[config.mk]
export PLATFORM = asap7
export DESIGN_NAME = riscv_lsu
export DESIGN_NICKNAME = d
export VERILOG_FILES = /design/src/rtl/riscv_lsu.sv
export SDC_FILE = /design/constraint.sdc
export NUM_CORES = 1
export LEC_CHECK = 0
export CAP_MARGIN = 0
export CORE_UTILIZATION = 40
export CORNER = BC
export DETAILED_ROUTE_END_ITERATION = 16
export DONT_BUFFER_PORTS = 1
export PLACE_DENSITY = 0.56
export SYNTH_ARGS = -nofsm -noshare
export SYNTH_HDL_FRONTEND = slang
export SYNTH_SLANG_ARGS = --single-unit
[constraint.sdc]
# times in ps, capacitances in fF
create_clock -name clk -period 279 [get_ports clk]
set_clock_uncertainty 5 [all_clocks]
set_input_delay 55.8 -clock clk [delete_from_list [all_inputs] [get_ports clk]]
set_output_delay 55.8 -clock clk [all_outputs]
set_load 2 [all_outputs]
[src/rtl/riscv_lsu.sv]
// riscv_lsu -- multi-cycle load/store unit.
//
// Takes the ALU effective address, the decoder's width/direction controls and
// the store data. It then runs a single request/ready transaction on the data
// bus and returns the sign- or zero-extended load value. The core is stalled
// through `busy` while the access is outstanding. Misaligned accesses,
// illegal widths and bus timeouts finish through the same one-cycle `done`
// pulse, with `fault` set.
//
// Ports:
//   clk, rst_n           core clock, asynchronous active-low reset
//   start                access request (mem_read | mem_write)
//   is_store             1 = store, 0 = load
//   funct3               width/signedness code (instr[14:12])
//   addr                 effective byte address
//   wdata                store data (rs2)
//   busy                 combinational stall request
//   done                 one-cycle completion pulse
//   rdata                extended load result (valid with done, held after)
//   fault, fault_cause   failure flag / cause: 0 none, 1 misaligned,
//                        2 timeout, 3 illegal width
//   mem_req, mem_we      bus request and write strobe
//   mem_addr             word-aligned bus address
//   mem_wdata, mem_be    lane-replicated store data and byte enables
//   mem_ready            bus handshake (ignored while mem_req = 0)
//   mem_rdata            bus read word
module riscv_lsu #(
  parameter int TIMEOUT = 16
) (
  input  logic        clk,
  input  logic        rst_n,
  input  logic        start,
  input  logic        is_store,
  input  logic [2:0]  funct3,
  input  logic [31:0] addr,
  input  logic [31:0] wdata,
  output logic        busy,
  output logic        done,
  output logic [31:0] rdata,
  output logic        fault,
  output logic [1:0]  fault_cause,
  output logic        mem_req,
  output logic        mem_we,
  output logic [31:0] mem_addr,
  output logic [31:0] mem_wdata,
  output logic [3:0]  mem_be,
  input  logic        mem_ready,
  input  logic [31:0] mem_rdata
);

  localparam int CNT_W = $clog2(TIMEOUT + 1);

  localparam logic [1:0] CAUSE_NONE    = 2'd0;
  localparam logic [1:0] CAUSE_MISALGN = 2'd1;
  localparam logic [1:0] CAUSE_TIMEOUT = 2'd2;
  localparam logic [1:0] CAUSE_ILLEGAL = 2'd3;

  typedef enum logic [1:0] {IDLE, REQ, DONE} state_t;

  state_t state, state_nxt;

  logic             legal;
  logic             aligned;
  logic [3:0]       be_p0;
  logic [31:0]      wdata_p0;
  logic [1:0]       off_p1;
  logic [2:0]       funct3_p1;
  logic [CNT_W-1:0] wait_cnt_p1;
  logic             timeout_hit;

  // Lane select and extension of a bus word. The offset and width come from
  // the registered request, because the core's inputs move on while the
  // access is outstanding.
  function automatic logic [31:0] load_extend(input logic [31:0] word,
                                              input logic [1:0]  off,
                                              input logic [2:0]  f3);
    logic [31:0]        shifted;
    logic signed [7:0]  byte_s;
    logic signed [15:0] half_s;
    shifted = word >> {off, 3'b000};
    byte_s  = shifted[7:0];
    half_s  = shifted[15:0];
    case (f3)
      3'd0:    load_extend = 32'(byte_s);
      3'd1:    load_extend = 32'(half_s);
      3'd4:    load_extend = {24'b0, shifted[7:0]};
      3'd5:    load_extend = {16'b0, shifted[15:0]};
      default: load_extend = word;
    endcase
  endfunction

  // Request decode (combinational, from the core's current inputs)
  always_comb begin
    legal    = 1'b0;
    aligned  = 1'b1;
    be_p0    = 4'b1111;
    wdata_p0 = wdata;
    case (funct3)
      3'd0, 3'd1, 3'd2: legal = 1'b1;
      3'd4, 3'd5:       legal = !is_store;
      default:          legal = 1'b0;
    endcase
    case (funct3[1:0])
      2'b00: begin
        be_p0    = 4'b0001 << addr[1:0];
        wdata_p0 = {4{wdata[7:0]}};
      end
      2'b01: begin
        aligned  = !addr[0];
        be_p0    = 4'b0011 << {addr[1], 1'b0};
        wdata_p0 = {2{wdata[15:0]}};
      end
      default: aligned = (addr[1:0] == 2'b00);
    endcase
  end

  // The TIMEOUT-th REQ cycle is the one where the counter reads TIMEOUT-1.
  assign timeout_hit = (wait_cnt_p1 == CNT_W'(TIMEOUT - 1));

  assign busy = ((state == IDLE) && start) || (state == REQ);
  assign done = (state == DONE);

  always_ff @(posedge clk or negedge rst_n) begin
    if (!rst_n) state <= IDLE;
    else        state <= state_nxt;
  end

  always_comb begin
    state_nxt = state;
    case (state)
      IDLE: if (start) state_nxt = (legal && aligned) ? REQ : DONE;
      REQ:  if (mem_ready || timeout_hit) state_nxt = DONE;
      DONE: state_nxt = IDLE;
      default: state_nxt = IDLE;
    endcase
  end

  // Request capture / response capture
  always_ff @(posedge clk or negedge rst_n) begin
    if (!rst_n) begin
      mem_req     <= 1'b0;
      mem_we      <= 1'b0;
      mem_addr    <= '0;
      mem_wdata   <= '0;
      mem_be      <= '0;
      off_p1      <= '0;
      funct3_p1   <= '0;
      wait_cnt_p1 <= '0;
      rdata       <= '0;
      fault       <= 1'b0;
      fault_cause <= CAUSE_NONE;
    end else begin
      case (state)
        IDLE: begin
          if (start) begin
            if (legal && aligned) begin
              mem_req     <= 1'b1;
              mem_we      <= is_store;
              mem_addr    <= {addr[31:2], 2'b00};
              mem_wdata   <= wdata_p0;
              mem_be      <= be_p0;
              off_p1      <= addr[1:0];
              funct3_p1   <= funct3;
              wait_cnt_p1 <= '0;
            end else begin
              rdata       <= '0;
              fault       <= 1'b1;
              fault_cause <= legal ? CAUSE_MISALGN : CAUSE_ILLEGAL;
            end
          end
        end
        REQ: begin
          if (mem_ready) begin
            mem_req     <= 1'b0;
            rdata       <= mem_we ? 32'b0 : load_extend(mem_rdata, off_p1, funct3_p1);
            fault       <= 1'b0;
            fault_cause <= CAUSE_NONE;
          end else if (timeout_hit) begin
            mem_req     <= 1'b0;
            rdata       <= '0;
            fault       <= 1'b1;
            fault_cause <= CAUSE_TIMEOUT;
          end else if (wait_cnt_p1 != CNT_W'(TIMEOUT)) begin
            wait_cnt_p1 <= wait_cnt_p1 + 1'b1;
          end
        end
        default: ;
      endcase
    end
  end

endmodule

# After elaboration in Yosys (flattened, before gate mapping)
# Cells that the tools add are included.
[op_classes] addsub=1 n_eq_ne=20 shifts=3 n_mux=37 reduce_logical=19
[ops] cell="2-to-1 mux 32 bit" count=5
[ops] cell="case mux 32 bit (2 select lines)" count=2
[ops] cell="case mux 32 bit (4 select lines)" count=1
[ops] cell="right shift 32 x 5 -> 16 bit" count=1
[ops] cell="2-to-1 mux 5 bit" count=5
[ops] cell="2-to-1 mux 2 bit" count=8
[ops] cell="equality test 3 bit, second input constant" count=4
[ops] cell="case mux 5 bit (2 select lines)" count=1
[ops] cell="2-to-1 mux 1 bit" count=8
[ops] cell="inequality test 2 bit, second input constant" count=4
[ops] cell="case mux 1 bit (2 select lines)" count=4
[ops] cell="case mux 2 bit (2 select lines)" count=2
[ops] cell="case mux 4 bit (2 select lines)" count=1
[ops] cell="AND reduction 4 bit" count=2
[ops] cell="equality test 3 x 1 -> 1 bit, second input constant" count=2
[ops] cell="logical NOT 2 bit" count=3
[ops] cell="logical NOT 3 bit" count=2
[ops] cell="inequality test 2 x 1 -> 1 bit, second input constant" count=3
[ops] cell="AND reduction 6 bit" count=1
[ops] cell="adder 5 x 1 -> 5 bit, second input constant" count=1
[ops] cell="equality test 5 x 4 -> 1 bit, second input constant" count=1
[ops] cell="inequality test 5 bit, second input constant" count=1
[ops] cell="equality test 2 x 1 -> 1 bit, second input constant" count=2
[ops] cell="<< shifter 1 x 2 -> 4 bit, first input constant" count=1
[ops] cell="other kinds (12)" count=15
[totals] regBits=115 input_bits=104 out_inout_bits=107 wordCells=92

# Logic depth before layout (Yosys ltp)
# Gate-level depths: netlist (run 1).
[logic_depth] word_depth=7 ltp_mapped=8 depth_no_buf=5

# Worst setup path after synthesis (run 1)
# No wires, ideal clock.
[synth_timing] kind="input to register" start="input port funct3[2]" end="register mem_wdata[23]" arrival_ps=183.0 t_required_ps=258.9 path_slack_ps=75.9 cell_stages=6 n_path_buf=3 path_cell_list="OR4x1 > AO21x1 > BUFx2 > BUFx3 > BUFx3 > AOI21x1"
[synth_via] elab_chain_cells=5
[synth_lines] element="start: declaration" line_no="34" source="input logic [2:0] funct3,"
[synth_lines] element="equality test 3 x 1 -> 1 bit, or another cell as far along" line_no="98" source="case (funct3)"
[synth_lines] element="OR reduction 3 bit or OR reduction 2 bit (tied branches)" line_no="98"
[synth_lines] element="case mux 1 bit (2 select lines) *" line_no="98"
[synth_lines] element="logical AND 1 bit *" line_no="156" source="if (legal && aligned) begin"
[synth_lines] element="AND reduction 3 bit (no source line) *"
[synth_lines] element="end signal: assignment" line_no="160" source="mem_wdata <= wdata_p0;"
[synth_lines] element="end: declaration" line_no="45" source="output logic [31:0] mem_wdata,"
# Mark *: on every way between the ends. The rest lies on a longest branch, timed or not.
# A chain may end at the register's enable or synchronous reset.

# Final worst setup path (run 1)
[layout_timing] start="register wait_cnt_p1[0]" end="register rdata[20]"
[layout_via] elab_chain_cells=3
[layout_lines] element="start: declaration" line_no="68" source="logic [CNT_W-1:0] wait_cnt_p1;"
[layout_lines] element="start signal: assignment" line_no="184" source="wait_cnt_p1 <= wait_cnt_p1 + 1'b1;"
[layout_lines] element="equality test 5 x 4 -> 1 bit" line_no="118" source="assign timeout_hit = (wait_cnt_p1 == CNT_W'(TIMEOUT - 1));"
[layout_lines] element="inequality test 3 bit (no source line)"
[layout_lines] element="AND reduction 4 bit (no source line)"
[layout_lines] element="end signal: assignment" line_no="175" source="rdata <= mem_we ? 32'b0 : load_extend(mem_rdata, off_p1, funct3_p1);"
[layout_lines] element="end: declaration" line_no="39" source="output logic [31:0] rdata,"
# No other way between the ends.

==> out/qor_table.md, run 1 <==
| Group | Parameter | Reported |
| --- | --- | --- |
| placed design | Cell total after placement | 850 |
| clock network | Number of sinks driven by the clock tree | 115 |
| route | Wire per inst | 2.257 um |
| timing | Ratio of final minimum period to clock period | 85.10% |
| final layout | Diode count | 0 |
| synth | Post-Syn Instances | 659 |
| synth | Largest cells by area after synthesis | DFFASRHQNx1 (48%), AND2x2 (7.4%), AO21x1 (6.9%), INVx1 (6.0%), OA211x2 (4.0%) |
| power and ir drop | Leakage | 53.83 nW |
| timing | Number of hold-slack violations in the final timing report | 0 |
| timing | Max-slew headroom | 17.87% |
| timing | Fin crit period | 237.4 ps |
| worst setup path | CP endpoint kind | flip-flop |
| floorplan | Core area | 222.9 sq um |
| synth | Synth top cells by count | INVx1 (124), DFFASRHQNx1 (115), AND2x2 (77), AO21x1 (71), NAND2x1 (38) |
| synth | Most frequent cell after synthesis | INVx1 |
| global route | Pin count of the biggest net entering global routing | 116 |
| synth | Yosys top cell area share | 48.11% |
| final layout | Filler-free cell count of the finished design | 976 |
| timing | Unrepaired setup endpoints after global routing | no |
| route | Vias/cell | 6.875 |
| synth | Mean Syn Cell Area | 0.1375 sq um |
| clock network | Buffer cell driving the clock tree root | BUFx4 |
| final layout | Proportion of layout cells with a drive suffix above 1 | 33.26% |
| clock network | Reg clk slew, reported paths | 11 ps |
| timing | Fmax | 4212 MHz |
| placed design | Detailed placement HPWL | 1582 um |
| route | DRC viols | 0 |
| final layout | Layout overhead on the synthesized area | 19.89% |
| route | M4 wire length | 333 um |
| worst setup path | Worst-case reg-to-reg path depth | 5 |
| synth | Top cell type by total area after synthesis | DFFASRHQNx1 |
| worst setup path | Endpoint of the most critical register-to-register path | rdata[20] |
| clock network | Source-to-sink clock delay at the later pin of the worst-skew pair | 60 ps |
| synth | Yosys warning count | 1 |
| clock network | TritonCTS clock tree | built |
| hold path | Worst hold path cell count | 2 |
| route | Number of iterations in the first detailed-routing pass | 4 |
| power and ir drop | Worst vdd rail ir drop | 5841 uV |
| worst setup path | Worst EP arrival | 287 ps |
| timing | Transition time at the pin with the least slew margin | 262.8 ps |
| clock network | Number of post-CTS setup repair buffers | 0 |
| worst setup path | Startpoint type of the worst setup path | flip-flop |
| floorplan | Die X | 17.05 um |
| worst setup path | Worst reg2reg path startpoint | wait_cnt_p1[0] |
| route | Count of antenna-violating nets left after detailed routing | 0 |
| global route | Via count of the first global-routing pass | 6317 |
| hold path | Worst hold-check path type | in -> reg |
| worst setup path | Setup slack of the most critical reg-to-reg path | 42 ps |
| placed design | Port buffer count | 0 |
| flow run | MaxCap Viol Count | 0 |
| synth | Ys flop type | DFFASRHQNx1 |
| power and ir drop | Power density of the placed cells | 23980 nW/um^2 |
| floorplan | Area of the die | 290.7 sq um |
| synth | Number of synthesized register bits | 115 |
| synth | Synth cell types | 32 |
| hold path | Hold endpoint | mem_addr[23] |
| floorplan | Die height | 17.05 um |
| floorplan | Starting utilization of the core area | 40.65% |
| floorplan | Io pins | 211 |
| floorplan | Number of placement rows | 55 |
| clock network | TritonCTS Buffers | 17 |
| route | Wire length after detailed routing | 2203 um |
| route | M2 wire length | 710 um |
| final layout | Final-stage net count | 957 |
| worst setup path | CP Max Fanout | 17 |
| global route | Wire length of the first global-routing pass | 3291 um |
| synth | Combined area of all synthesized cells | 90.62 sq um |
| route | 1st-iter DRT viols | 113 |
| timing | Final setup violation count | 0 |
| synth | Ys async rst share | 100.0% |
| global route | GRT Util Overall | 9.083% |
| synth | Portion of the post-synthesis area used by sequential elements | 48.11% |
| global route | Remaining global-route overflow | 0 |
| timing | Sum of negative setup slack | 0 ps |
| route | M3 Routed Length | 1035 um |
| run status | Result of the run | finished clean |
| worst setup path | Startpoint-to-endpoint class of the critical path | reg -> reg |
| timing | Count of pins over their slew limit | 0 |
| hold path | Hold Path Origin | addr[23] |
| clock network | Buffers from clock root to sink, at most | 2 |
| route | Via count | 6710 |
| clock network | Number of H-tree levels | 4 |
| worst setup path | Required @ worst endpoint | 328 ps |
| placed design | Final estimated routing congestion in global placement | 0.5508 |
## placed cells by master (no fill, tap or decap), drive strengths merged
master / synthesis / routed
AO32: 4 / 4
TIEHI: 1 / 115
AND4: 2 / 2
AOI22: 2 / 2
TIELO: 1 / 2
AND5: 1 / 1
DFFASRHQN: 115 / 115
NOR3: 1 / 1
NAND3: 1 / 1
OA21: 23 / 23
BUF: 46 / 126
AND3: 8 / 8
AO211: 2 / 2
OR3: 26 / 26
NOR2: 4 / 4
AOI21: 24 / 24
AO222: 4 / 4
OA211: 31 / 31
AO22: 31 / 31
AO221: 9 / 9
NAND2: 38 / 38
OR2: 5 / 5
AO21: 71 / 71
INV: 125 / 136
OAI21: 3 / 3
OA31: 1 / 1
CKINVDC: 0 / 1
OR4: 3 / 3
AND2: 77 / 77
## sequential cells by signal, summed over array words and instances (netlist names)
name,count
mem_req,1
wait_cnt_p1,5
funct3_p1,3
mem_wdata,32
rdata,32
mem_be,4
fault_cause,2
mem_we,1
off_p1,2
mem_addr,30
fault,1
state,2
## area by class of cell
class / count / area [sq um]
clock buffer: 20 / 4.010
clock inverter: 12 / 1.341
fill: 1119 / 114.3
inverter: 125 / 5.482
multi-input combinational: 371 / 37.70
sequential: 115 / 43.59
tap: 110 / 3.208
tie: 117 / 5.118
timing repair buffer: 106 / 8.179
## stage by stage
stage	total power [mW]	utilization (%)	hold slack (ps)	setup WS, ps	instance area [sq um]
floorplan	1.743	-	33.04	75.91	95.64
global placement	1.799	43.21	34.15	52.32	96.33
detailed placement	1.807	43.21	34.27	50.00	96.33
CTS	2.615	48.14	0.008916	46.52	107.3
global route	2.692	48.73	0.02868	35.40	108.6
finish	2.605	48.73	3.107	41.56	108.6
## worst max path at each step
stage	startpoint	to	cells after the start
6_report	wait_cnt_p1[0]	rdata[20]	5
3_5_place_dp	wait_cnt_p1[0]	rdata[9]	5
5_1_grt	wait_cnt_p1[0]	rdata[16]	5
4_1_cts	wait_cnt_p1[0]	rdata[9]	5
2_1_floorplan	funct3[2]	mem_wdata[23]	6
3_3_place_gp	wait_cnt_p1[0]	rdata[9]	5
## layer usage
layer	up-vias	share of wire [%]	global-route usage, %
M1	2445	-	-
M2	3628	32	17.57
M3	511	47	18.13
M4	126	15	5.753
M5	0	5.6	3.320
M6	0	0	0
M7	-	0	0
## where the power goes
group	internal, mW	total [mW]	switching [mW]
combinational	0.460	0.950	0.491
sequential	0.803	0.925	0.122
clock	0.431	0.730	0.299
## critical path: stages (launching register included)
cell and delay [ps]:
DFFASRHQNx1 61, OR4x1 36, OAI21x1 22, AOI22x1 40
BUFx3 34, AO22x1 23
## logic make-up after synthesis
family	after synthesis	synth area share, %
AOI/OAI and AO/OA	205	25.29
buffers and inverters	171	10.20
DFF	115	48.11
other	2	0.09654
and+or+nand+nor	166	16.30
## what timing repair did
action	CTS	global route
hold buffers	76	18
endpoints found under the hold margin	168	29
endpoints found under the setup margin	0	0
Power figures use the tool's default switching activity.
==> run 2, diff against run 1 <==
--- a/config.mk
+++ b/config.mk
@@ -6,11 +6,12 @@
 export NUM_CORES = 1
 export LEC_CHECK = 0
 export CAP_MARGIN = 0
-export CORE_UTILIZATION = 40
+export CORE_UTILIZATION = 25
 export CORNER = BC
 export DETAILED_ROUTE_END_ITERATION = 16
 export DONT_BUFFER_PORTS = 1
-export PLACE_DENSITY = 0.56
+export PLACE_DENSITY = 0.4
+export RECOVER_POWER = 25
 export SYNTH_ARGS = -nofsm -noshare
 export SYNTH_HDL_FRONTEND = slang
 export SYNTH_SLANG_ARGS = --single-unit
==> out/qor_table.md, run 2 (synthesis results as in run 1) <==
| Group | Parameter | Reported |
| --- | --- | --- |
| final layout | Post-layout utilization of the core | 31.01% |
| hold path | Hold Path Origin | funct3[0] |
| final layout | Final-stage net count | 986 |
| global route | Via count of the first global-routing pass | 6356 |
| timing | Final setup violation count | 0 |
| worst setup path | Startpoint-to-endpoint class of the critical path | reg -> reg |
| power and ir drop | Worst vdd rail ir drop | 5267 uV |
| final layout | Proportion of layout cells with a drive suffix above 1 | 35.13% |
| final layout | Diode count | 0 |
| clock network | Number of post-CTS setup repair buffers | 0 |
| power and ir drop | Total power consumption of the routed design | 2.686 mW |
| timing | Ratio of final minimum period to clock period | 84.12% |
| worst setup path | Setup slack of the most critical reg-to-reg path | 44 ps |
| global route | Wire length of the first global-routing pass | 3780 um |
| floorplan | Area of the die | 442.6 sq um |
| timing | Sum of negative setup slack | 0 ps |
| route | Count of antenna-violating nets left after detailed routing | 0 |
| route | Number of iterations in the first detailed-routing pass | 4 |
| global route | Remaining global-route overflow | 0 |
| power and ir drop | Switching power of the nets | 0.8858 mW |
| worst setup path | Launch point of the worst path | state[1] |
| final layout | Layout overhead on the synthesized area | 22.93% |
| clock network | Number of sinks driven by the clock tree | 115 |
| timing | Transition time at the pin with the least slew margin | 426.5 ps |
| final layout | Most common cell after layout, fill and taps aside | INVx1 |
| clock network | Number of H-tree levels | 4 |
| placed design | Post-placement setup slack | 37.74 ps |
| worst setup path | Cells along the critical path | NAND3x1, AO21x2, BUFx6f, AND2x2, AO21x1, BUFx2 |
| route | Wire length after detailed routing | 2590 um |
| route | M4 wire length | 340 um |
| route | DRC viols | 0 |
| worst setup path | Worst-case reg-to-reg path depth | 6 |
| route | Via count | 6774 |
| worst setup path | CP endpoint kind | flip-flop |
| placed design | Port buffer count | 0 |
| worst setup path | Required @ worst endpoint | 322 ps |
| worst setup path | Worst EP arrival | 278 ps |
| clock network | Source-to-sink clock delay at the later pin of the worst-skew pair | 63 ps |
| route | M3 Routed Length | 1174 um |
| timing | Count of pins over their slew limit | 116 |
| final layout | Top flop regs | mem_wdata x32, rdata x32, mem_addr x30 |
| power and ir drop | Clock network fraction of design power | 28.3% |
| hold path | Worst hold-check path type | in -> reg |
| floorplan | Die X | 21.04 um |
| power and ir drop | Fraction of power spent switching nets | 32.97% |
| final layout | # fillers | 1818 |
| clock network | Reg clk slew, reported paths | 11 ps |
| placed design | Detailed placement HPWL | 1818 um |
| run status | Violations in the final reports | capacitance limit, slew limit |
| hold path | Hold endpoint | funct3_p1[0] |
| floorplan | Die height | 21.04 um |
| hold path | Worst hold path cell count | 2 |
| timing | Slack of the critical path | 44.32 ps |
| route | 1st-iter DRT viols | 126 |
| power and ir drop | Power density of the placed cells | 24120 nW/um^2 |
| worst setup path | Crit-path max cell delay | 58 ps |
| final layout | Leading cell types in the layout, fill and taps excluded | INVx1 (124), BUFx2 (121), DFFASRHQNx1 (115), TIEHIx1 (115), AND2x2 (77) |
| floorplan | Core area | 359.3 sq um |
| worst setup path | Worst reg2reg path startpoint | state[1] |
| flow run | MaxCap Viol Count | 1 |
| timing | Hold slack | 4.103 ps |
| timing | Fin crit period | 234.7 ps |
| floorplan | Io pins | 211 |
| worst setup path | Worst-path cell with the longest stage delay | DFFASRHQNx1 |
| route | Wire per inst | 2.512 um |
| floorplan | Starting utilization of the core area | 25.22% |
| timing | Fmax | 4261 MHz |
| worst setup path | CP Max Fanout | 29 |
| timing | Number of hold-slack violations in the final timing report | 0 |
| worst setup path | Endpoint of the most critical register-to-register path | mem_addr[12] |
| clock network | Buffers from clock root to sink, at most | 2 |
| placed design | Final estimated routing congestion in global placement | 0.5580 |
| power and ir drop | Leakage | 55.22 nW |
| clock network | TritonCTS Buffers | 17 |
| run status | Result of the run | finished with violations |
| timing | Max-slew headroom | -33.28% |
| timing | Unrepaired setup endpoints after global routing | no |
| route | Vias/cell | 6.570 |
| global route | Pin count of the biggest net entering global routing | 116 |
| clock network | TritonCTS clock tree | built |
| power and ir drop | Internal Pwr Total | 1.801 mW |
| floorplan | Number of placement rows | 70 |
| power and ir drop | Sequential cell fraction of total power | 33.9% |
| route | M2 wire length | 951 um |
| global route | GRT Util Overall | 7.164% |
| power and ir drop | Gate power share | 37.9% |
| clock network | Buffer cell driving the clock tree root | BUFx4 |
| worst setup path | Startpoint type of the worst setup path | flip-flop |
## run 2: cell count changes in the layout (fill, tap and decap cells not counted)
cell | before | now
BUFx2 | 93 | 121
INVx5 | 7 | 0
BUFx3 | 9 | 12
BUFx8 | 2 | 5
INVx3 | 3 | 1
BUFx12 | 2 | 3
CKINVDCx5p33 | 1 | 0
## run 2: worst max path at each step
stage	endpoint	slack, ps
CTS	rdata[13]	52
global placement	mem_wdata[13]	40
floorplan	mem_wdata[23]	76
detailed placement	mem_wdata[13]	38
finish	mem_addr[12]	44
global route	mem_addr[13]	37
## run 2: final cells by class
type	count	area, sq um	area share [%]
Sequential cell	115	43.59	39.14
Multi-Input combinational cell	371	37.70	33.85
Timing Repair Buffer	135	10.24	9.189
Inverter	125	5.482	4.921
Tie cell	117	5.118	4.594
Clock buffer	26	5.016	4.503
Tap cell	140	4.082	3.665
Clock inverter	2	0.1604	0.1440
## run 2: through the flow
step | cells | area, sq um
after floorplan | 774 | 95.64
after global placement | 883 | 97.47
after detailed placement | 883 | 97.47
after CTS | 1024 | 111.0
after global routing | 1031 | 111.4
final | 1031 | 111.4
## run 2: routing by layer
layer	up-vias	part of all wire, %	global-route usage (%)
M2	3709	37	14.66
M7	-	0	0
M1	2499	-	-
M4	113	13	4.634
M5	0	4.7	2.562
M6	0	0	0
M3	453	45	13.53
## run 2: power by group through the flow
stage	Combinational (mW)	Sequential (mW)	Clock (mW)
final	1.02	0.910	0.760
after detailed placement	0.910	0.919	0
after floorplan	0.845	0.897	0
after global routing	1.08	0.921	0.796
after global placement	0.909	0.919	0
after CTS	1.03	0.910	0.776
## run 2: critical path, delay by kind of cell (launching register included)
kind                   cells  cell delay (ps)
AO/OA/AOI/OAI              2               53
buffers and inverters      2               38
flip-flops                 1               58
AND/OR/NAND/NOR            2               45
## run 2: what timing repair did
action,in CTS,in global routing
hold endpoints to repair,186,9
setup endpoints to repair,0,0
hold buffers,113,7
==> run 3, diff against run 2 <==
==> constraint.sdc (replaced) <==
# times in ps, capacitances in fF
create_clock -name clk -period 240 [get_ports clk]
set_clock_uncertainty 5 [all_clocks]
set_input_delay 48 -clock clk [delete_from_list [all_inputs] [get_ports clk]]
set_output_delay 48 -clock clk [all_outputs]
set_load 2 [all_outputs]
==> out/qor_table.md, run 3 (synthesis results as in run 1) <==
| Group | Parameter | Reported |
| --- | --- | --- |
| timing | Number of hold-slack violations in the final timing report | 0 |
| worst setup path | Cells along the critical path | NAND3x1, AO21x2, BUFx6f, AND2x2, AO21x1, BUFx2 |
| worst setup path | Required @ worst endpoint | 283 ps |
| final layout | Final-stage net count | 1020 |
| route | Vias/cell | 6.579 |
| worst setup path | Startpoint type of the worst setup path | flip-flop |
| clock network | Hold Buf Count CTS | 144 |
| floorplan | Core area | 359.3 sq um |
| placed design | Port buffer count | 0 |
| route | Number of iterations in the first detailed-routing pass | 4 |
| power and ir drop | Worst vdd rail ir drop | 6175 uV |
| global route | GRT Util Overall | 7.305% |
| route | M2 wire length | 977 um |
| route | M4 wire length | 339 um |
| clock network | Source-to-sink clock delay at the later pin of the worst-skew pair | 63 ps |
| final layout | Proportion of layout cells with a drive suffix above 1 | 37.78% |
| route | Wire length after detailed routing | 2651 um |
| final layout | Leading cell types in the layout, fill and taps excluded | BUFx2 (151), INVx1 (124), DFFASRHQNx1 (115), TIEHIx1 (115), AND2x2 (77) |
| timing | Sum of negative setup slack | 0 ps |
| flow run | MaxCap Viol Count | 1 |
| floorplan | Die X | 21.04 um |
| global route | Remaining global-route overflow | 0 |
| timing | Hold slack | 2.180 ps |
| floorplan | Io pins | 211 |
| route | Wire per inst | 2.480 um |
| worst setup path | CP Max Fanout | 20 |
| worst setup path | Worst Path Buf+Inv | 2 |
| final layout | Diode count | 0 |
| clock network | Buffer cell driving the clock tree root | BUFx4 |
| placed design | Cell total after placement | 889 |
| final layout | Top flop regs | mem_wdata x32, rdata x32, mem_addr x30 |
| final layout | Filler-free cell count of the finished design | 1069 |
| timing | Fmax | 4505 MHz |
| worst setup path | CP endpoint kind | flip-flop |
| final layout | Post-layout utilization of the core | 31.70% |
| timing | Ratio of final minimum period to clock period | 92.49% |
| global route | Wire length of the first global-routing pass | 3858 um |
| route | DRC viols | 0 |
| run status | Result of the run | finished with violations |
| clock network | Buffers from clock root to sink, at most | 2 |
| timing | Fin crit period | 222.0 ps |
| timing | Transition time at the pin with the least slew margin | 424.0 ps |
| worst setup path | Startpoint-to-endpoint class of the critical path | reg -> reg |
| final layout | Cell area after layout | 113.9 sq um |
| worst setup path | Crit-path max cell delay | 58 ps |
| global route | Via count of the first global-routing pass | 6594 |
| clock network | Number of H-tree levels | 4 |
| route | Via count | 7033 |
| power and ir drop | Power density of the placed cells | 27560 nW/um^2 |
| route | M3 Routed Length | 1208 um |
| clock network | Number of sinks driven by the clock tree | 115 |
| route | Count of antenna-violating nets left after detailed routing | 0 |
| global route | Pin count of the biggest net entering global routing | 116 |
| clock network | TritonCTS clock tree | built |
| timing | Final setup violation count | 0 |
| floorplan | Die height | 21.04 um |
| timing | Max-slew headroom | -32.49% |
| worst setup path | Worst-path cell with the longest stage delay | DFFASRHQNx1 |
| floorplan | Number of placement rows | 70 |
| run status | Violations in the final reports | capacitance limit, slew limit |
| clock network | Number of post-CTS setup repair buffers | 0 |
| route | 1st-iter DRT viols | 174 |
| final layout | Layout overhead on the synthesized area | 25.70% |
| final layout | Most common cell after layout, fill and taps aside | BUFx2 |
| timing | Count of pins over their slew limit | 116 |
| placed design | Final estimated routing congestion in global placement | 0.5603 |
| clock network | TritonCTS Buffers | 17 |
| placed design | Post-placement cell area | 97.99 sq um |
| hold path | Worst hold-check path type | in -> reg |
| worst setup path | Family with the most delay on the worst path | flip-flops |
| floorplan | Starting utilization of the core area | 25.22% |
| clock network | Reg clk slew, reported paths | 12 ps |
| power and ir drop | Leakage | 56.98 nW |
| placed design | Detailed placement HPWL | 1835 um |
| worst setup path | Worst EP arrival | 265 ps |
| floorplan | Area of the die | 442.6 sq um |
| timing | Unrepaired setup endpoints after global routing | no |
==> run 3: cell types whose count changed in the layout (fill, tap and decap cells not counted) <==
cell	delta
INVx4	-1
INVx5	+1
BUFx3	+6
BUFx8	-2
BUFx12	-1
BUFx2	+30
INVx3	+5
==> run 3: area by class of cell <==
cell class                 instances  area (sq um)
clock inverter                     7        0.5395
clock buffer                      25         4.578
multi-input combinational        371         37.70
fill                            1827         245.4
tie                              117         5.118
timing repair buffer             169         12.80
inverter                         125         5.482
sequential                       115         43.59
tap                              140         4.082
==> run 3: worst paths after layout <==
path | from | end | slack (ps) | depth (start not counted)
max in group asynchronous | rst_n | mem_addr[10] | 67 | 2
min in group asynchronous | rst_n | rdata[4] | 68 | 2
min | wdata[1] | mem_wdata[9] | 2 | 3
min reg2reg | mem_wdata[27] | mem_wdata[27] | 34 | 1
max | state[1] | mem_addr[18] | 18 | 6
max reg2reg | state[1] | mem_addr[18] | 18 | 6
==> run 3: worst min-delay path: stages <==
cell	delay [ps]
INVx1	8
OA211x2	21
AOI21x1	5
==> run 3: metal layers <==
metal	vias to the layer above	share of wire (%)	global-route usage, %
M2	3910	37	15.37
M6	0	0	0
M7	-	0	0
M5	0	4.7	2.636
M3	434	46	13.63
M1	2571	-	-
M4	118	13	4.474
==> run 3: per-stage QoR <==
| step | total power [mW] | setup WS (ps) |
|---|---|---|
| 2_1_floorplan | 2.026 | 40.95 |
| 3_3_place_gp | 2.135 | 30.42 |
| 3_5_place_dp | 2.135 | 32.31 |
| 4_1_cts | 3.169 | 16.55 |
| 5_1_grt | 3.267 | 6.520 |
| 6_report | 3.139 | 18.01 |
==> run 3: where the power goes <==
part	switching (mW)	total, mW	internal [mW]
combinational	0.618	1.22	0.603
sequential	0.121	1.06	0.936
clock	0.325	0.861	0.536
